`config.mk`:
```
export PLATFORM = asap7
export DESIGN_NAME = fft_input_framer
export DESIGN_NICKNAME = d
export VERILOG_FILES = /design/src/rtl/fft_input_framer.sv
export SDC_FILE = /design/constraint.sdc
export NUM_CORES = 2
export LEC_CHECK = 0
export ABC_AREA = 1
export BUFFER_PORTS_ARGS = -buffer_cell BUFx2_ASAP7_75t_R
export CORE_ASPECT_RATIO = 0.5
export CORE_MARGIN = 1
export CORE_UTILIZATION = 48
export CORNER = BC
export DETAILED_ROUTE_END_ITERATION = 8
export GPL_ROUTABILITY_DRIVEN = 0
export GPL_TIMING_DRIVEN = 1
export PLACE_DENSITY = 0.71
export SLEW_MARGIN = 0
export SYNTH_ARGS = -nofsm -noshare
export SYNTH_HDL_FRONTEND = slang
export SYNTH_SLANG_ARGS = --single-unit
```
`constraint.sdc`:
```
# times in ps, capacitances in fF
create_clock -name clk -period 230 [get_ports clk]
set_clock_uncertainty 5 [all_clocks]
set_input_delay 46 -clock clk [delete_from_list [all_inputs] [get_ports clk]]
set_output_delay 46 -clock clk [all_outputs]
set_load 10 [all_outputs]
```
`src/rtl/fft_input_framer.sv`:
```
// Ping-pong frame buffer feeding fft_32point: collects N samples per bank and holds each full bank until released.
// Optional define FFT_FRAMER_LAST_CHECK_EN enables s_last framing checks and frame_err pulses.
module fft_input_framer #(
   parameter int unsigned DATA_W = 32,
   parameter int unsigned N      = 32
) (
   input  logic                  clk,
   input  logic                  rst,
   input  logic                  s_valid,
   input  logic [DATA_W-1:0]     s_data,
   input  logic                  s_last,
   output logic                  s_ready,
   output logic [N*DATA_W-1:0]   frame_data,
   output logic                  frame_valid,
   input  logic                  frame_ready,
   output logic [7:0]            frame_cnt,
   output logic                  frame_err
);

   localparam int unsigned IDX_W = (N > 1) ? $clog2(N) : 1;
   localparam logic [IDX_W-1:0] LAST_IDX = IDX_W'(N - 1);

   logic [DATA_W-1:0] bank [2][N];
   logic [1:0]        full;
   logic [1:0]        full_nxt;
   logic              wr_sel;
   logic              rd_sel;
   logic [IDX_W-1:0]  wr_idx;
   logic              accept_c;
   logic              release_c;
   logic              complete_c;
   logic              drop_c;
   logic              err_c;

   assign s_ready     = !rst && !full[wr_sel];
   assign frame_valid = full[rd_sel];
   assign accept_c    = s_valid && s_ready;
   assign release_c   = frame_valid && frame_ready;

`ifdef FFT_FRAMER_LAST_CHECK_EN
   // Early s_last drops the sample and restarts the frame; a missing s_last only flags.
   assign drop_c     = accept_c && s_last && (wr_idx != LAST_IDX);
   assign err_c      = drop_c || (accept_c && !s_last && (wr_idx == LAST_IDX));
`else
   logic unused_last;
   assign unused_last = s_last;
   assign drop_c      = 1'b0;
   assign err_c       = 1'b0;
`endif

   assign complete_c = accept_c && !drop_c && (wr_idx == LAST_IDX);

   // Fill and release always target different banks, so set and clear never collide.
   always_comb begin
      full_nxt = full;
      if (release_c) full_nxt[rd_sel] = 1'b0;
      if (complete_c) full_nxt[wr_sel] = 1'b1;
   end

   always_ff @(posedge clk) begin
      if (rst) begin
         for (int b = 0; b < 2; b++) begin
            for (int k = 0; k < int'(N); k++) begin
               bank[b][k] <= '0;
            end
         end
         full      <= '0;
         wr_sel    <= 1'b0;
         rd_sel    <= 1'b0;
         wr_idx    <= '0;
         frame_cnt <= '0;
         frame_err <= 1'b0;
      end else begin
         if (accept_c && !drop_c) bank[wr_sel][wr_idx] <= s_data;
         if (drop_c) begin
            wr_idx <= '0;
         end else if (accept_c) begin
            wr_idx <= wr_idx + IDX_W'(1);
         end
         if (complete_c) wr_sel <= !wr_sel;
         if (release_c) begin
            rd_sel    <= !rd_sel;
            frame_cnt <= frame_cnt + 8'd1;
         end
         full      <= full_nxt;
         frame_err <= err_c;
      end
   end

   // Presented frame comes straight from the read bank's flops.
   always_comb begin
      frame_data = '0;
      for (int k = 0; k < int'(N); k++) begin
         frame_data[k*DATA_W +: DATA_W] = bank[rd_sel][k];
      end
   end

endmodule

```
# ---- Word-level counts from Yosys, hierarchy flattened
# Memories as Yosys holds them, arrays and structs flattened. A register that Yosys moved wholly into a read port is not among the register bits.
# Cells that the tools add are included.
dict set report classes {
  reduce_logical 12
  order_cmp 6
  eq_ne 1
  n_mux 22
  addsub 2
  bitwise_logic 4
}
# op n
set op_table {}
lappend op_table {{1024-bit two-way mux} 3}
lappend op_table {{1024-bit OR reduction} 1}
lappend op_table {{32-bit demux with 5-bit select} 1}
lappend op_table {{32-bit two-way mux} 1}
lappend op_table {{1-bit two-way mux} 13}
lappend op_table {{8-bit by 1-bit adder with 8-bit output, second input constant} 1}
lappend op_table {{1-bit logical AND} 7}
lappend op_table {{6-bit greater-or-equal comparator, second input constant} 1}
lappend op_table {{6-bit by 1-bit less-than comparator with 1-bit output, second input constant} 1}
lappend op_table {{5-bit NOT with 6-bit output} 1}
lappend op_table {{5-bit by 1-bit adder with 5-bit output, second input constant} 1}
lappend op_table {{5-bit equality test, second input constant} 1}
lappend op_table {{1-bit logical NOT} 4}
lappend op_table {{1-bit by 2-bit less-than comparator with 1-bit output, second input constant} 2}
lappend op_table {{2-bit two-way mux} 2}
lappend op_table {{2-bit AND} 1}
lappend op_table {{1-bit demux with 1-bit select} 2}
lappend op_table {{1-bit greater-or-equal comparator, second input constant} 2}
lappend op_table {{2-bit NOT} 1}
lappend op_table {{2-bit OR} 1}
dict set report totals {
  ff_bits 17
  mem_bits_rw 2048
  memories 1
  wordCells 53
  inputBits 37
}
# memory words word_bits rd rd_ports_with_merged_regs wr line_no
set mem_list {}
lappend mem_list {bank 2 1024 1 1 2 23} ;# logic [DATA_W-1:0] bank [2][N];

# ---- Logic depth before layout (Yosys ltp)
dict set report logic_depth {
  word_depth 10
  ltp_mapped 10
  depth_no_buf 8
}

# ---- Least setup slack after synthesis
# OpenSTA, ideal clock, no wires.
dict set report synth_path {
  path_type {input to register}
  startpoint {in rst}
  endpoint {mem bank[1][394] in the netlist's numbering}
  path_buffers 4
  arrival_time_ps 228.4
  slack_ps -18.6
  path_stages 10
  cell_sequence {BUFx3 AOI21x1 NAND3x2 NOR2x2 INVx2 BUFx4f BUFx3 BUFx3 NAND3x1 NAND2x1}
}
# item line_no
set synth_rtl {}
lappend synth_rtl {{start: declaration} 8} ;# input logic rst,
lappend synth_rtl {{end: declaration} 23}

==> impl_metrics.csv <==
group,metric,value,unit
synthesis,yosysSeqAreaShare,0.3937,
synthesis,synth_area,1530,um2
route,ant_nets,0,
floorplan,die_h,41.92,um
critical_path,r2r.worst_path.cells,6,
critical_path,cp-start-kind,"flop",
placement,dp_hpwl,36380,um
floorplan,num_rows,147,
critical_path,crit_path_top_delay_cell,"DFFHQNx3",
synthesis,synthDominantCellAreaShare,0.3937,
placement,dp.cells,13394,
critical_path,path_cells,"BUFx12f -> BUFx6f -> BUFx12f -> NAND2x1 -> OA21x2 -> BUFx6f",
placement,placed_cell_area,1691,um2
grt,grt_pass1_vias,96200,
sta,tightest_slew,193.7,ps
synthesis,ys_async_sr_fraction,0,
hold_path,hold_class,"in2reg",
synthesis,synthFlopType,"DFFHQNx1",
clock_network,cts_tree,"done",
sta,fin_tns_setup,-159478,ps
floorplan,die-area,3431,um2
route,first_pass_iters,5,
clock_network,clockRootBuffer,"BUFx16f",
clock_network,cts_sinks,2066,
route,drtIter0Drc,1862,
synthesis,yosys-top-cells-area,"DFFHQNx1, NAND2x1, OAI21x1",
route,wl,48180,um
grt,grtUsageTotal,0.1619,
grt,grt_max_degree,65,
route,wl_per_cell,3.518,um
sta,relSlewSlack,0.3948,
sta,finalSetupViolations,3075,
floorplan,fp.coreArea,3168,um2
run_status,violations,"negative setup slack",
sta,rsz0062_at_grt,"yes",
clock_network,clockBufferDepth,3,
placement,pre_cts_slack,-32.34,ps
sta,fmax,2716,MHz
critical_path,worst-setup-path-type,"reg2out",
finish,layout.nets,13141,
clock_network,h-tree-depth,3,
floorplan,io_pins,1072,
critical_path,max_stage_delay,54,ps
finish,nFillCells,15783,
sta,hold_viol,0,
synthesis,avgSynthCellArea,0.1316,um2
critical_path,r2r_start,"wr_sel$_SDFFE_PP0P_",
finish,final_common_cell,"NAND2x1",
finish,mostFrequentLayoutCells,"NAND2x1, DFFHQNx1, OAI21x1",
run,maxCapViolCount,0,
critical_path,end_kind,"primary output",
sta,hold-worst-slack,23.87,ps
sta,finalMaxSlewViolations,0,
synthesis,synthDistinctLibCells,26,
clock_network,clkTransAtPathRegs,17,ps
route,dr_total_vias,113719,
finish,postLayoutCoreUtil,0.5613,
route,remaining_drc_errors,0,
clock_network,insertion_delay,94,ps
run_status,status,"finished, violations left",
power,p_per_area,16880,nW/um2
synthesis,yosys_warnings,1,
critical_path,worstPathRequired,179,ps
sta,layout_setup_ws,-138.2,ps
power,leakage,1268,nW
clock_network,cts_made_buffers,94,
sta,fin_crit_sh,1.601,
critical_path,r2r_end,"bank[0][1015]$_SDFFCE_PN0P_",
power,power.total,30.02,mW
critical_path,crit_path_end,"frame_data[623]",
finish,num_antenna_cells,0,
finish,fin_area,1778,um2
synthesis,syn_nets,11663,
finish,final_cells,13695,
grt,grt_overflow_total,0,
power,peakVddDrop,11.71,mV
sta,finalCriticalPeriod,368.2,ps
critical_path,r2r_setup_slack,-47,ps
floorplan,start_util,0.4830,
route,via_per_inst,8.304,
grt,grt_pass1_wl,65700,um
critical_path,arrival,317,ps
placement,portBuffers,1069,
finish,area_growth,16.21,%
finish,drive_above_1_share,0.2821,
floorplan,fp.dieW,81.85,um
critical_path,critical_path.max_fanout,50,
synthesis,synth_largest_area_cell,"DFFHQNx1",
synthesis,syn_inst,11626,
synthesis,synth.ff_latch_count,2066,
## kinds of logic (layout without fill, tap and decap cells)
logic type             Yosys count  count (layout)  synth area share
flip-flops                    2066            2066            0.3937
AO/OA/AOI/OAI                 3056            3056            0.2228
AND/OR/NAND/NOR               4282            4282            0.2956
other                            1               1        0.00002859
buffers and inverters         2221            3773           0.08783
## what timing repair did
item / in CTS / in global routing
hold buffers: 98 / 0
endpoints found under the hold margin: 540 / 0
gates cloned: 7 / 12
setup endpoints to repair: 3065 / 3079
gates resized for setup: 422 / 327
setup buffers: 9 / 5
## flip-flops by register name (all words and copies together), names as in the netlist, named ones only
name,count
bank,2048
full,2
wr_sel,1
rd_sel,1
wr_idx,5
frame_cnt,8
## synthesized netlist by cell type, types with 14 or more instances
library cell / number
OR4x1: 160
AND3x1: 26
NOR2x1: 76
OAI21x1: 1989
NAND2x1: 2972
NAND3x1: 994
AOI21x1: 32
BUFx2: 808
INVx1: 1122
OA21x2: 994
DFFHQNx1: 2066
BUFx6f: 14
NOR2x2: 44
BUFx3: 262
AO21x1: 40
## metal layers
metal | GRT usage | routed length, um | vias to the layer above
M6 | 0 | 12 | 2
M4 | 0.04062 | 5798 | 1594
M2 | 0.3500 | 15550 | 64106
M5 | 0.04381 | 2312 | 8
M7 | 0 | 0 | -
M3 | 0.3504 | 24500 | 7929
M1 | - | - | 40080
## power by group
group / internal, mW / switching, mW / total (mW)
Sequential: 14.2 / 0.154 / 14.4
Clock: 6.88 / 5.02 / 11.9
Combinational: 1.15 / 2.62 / 3.77
Total: 22.2 / 7.79 / 30.0
## how the worst min path moves through the flow
stage                                      from                          end  cells past startpoint
detailed placement  bank[0][1015]$_SDFFCE_PN0P_  bank[0][1015]$_SDFFCE_PN0P_                      1
global placement    bank[0][1015]$_SDFFCE_PN0P_  bank[0][1015]$_SDFFCE_PN0P_                      1
finish                               s_data[12]   bank[0][588]$_SDFFCE_PN0P_                      6
global route                         s_data[19]   bank[0][595]$_SDFFCE_PN0P_                      6
CTS                                   s_data[2]   bank[0][738]$_SDFFCE_PN0P_                      5
floorplan           bank[0][1023]$_SDFFCE_PN0P_  bank[0][1023]$_SDFFCE_PN0P_                      1
## critical path: cells and delay by family, from the launching register on
kind | cells | cell delay [ps]
AND/OR/NAND/NOR | 1 | 25
flip-flops | 1 | 54
AO/OA/AOI/OAI | 1 | 25
buffers and inverters | 4 | 70
## final cells by class
cell class                      count  area (um2)  area share
Sequential cell                  2066       602.5      0.3388
Tap cell                          517       15.08    0.008479
Clock inverter                     17       3.091    0.001738
Inverter                         1126       49.41     0.02779
Clock buffer                      153       52.59     0.02958
Tie cell                            1     0.04374  0.00002460
Multi-Input combinational cell   7338       794.5      0.4468
Timing Repair Buffer             2477       260.9      0.1467
Power figures use the tool's default switching activity.
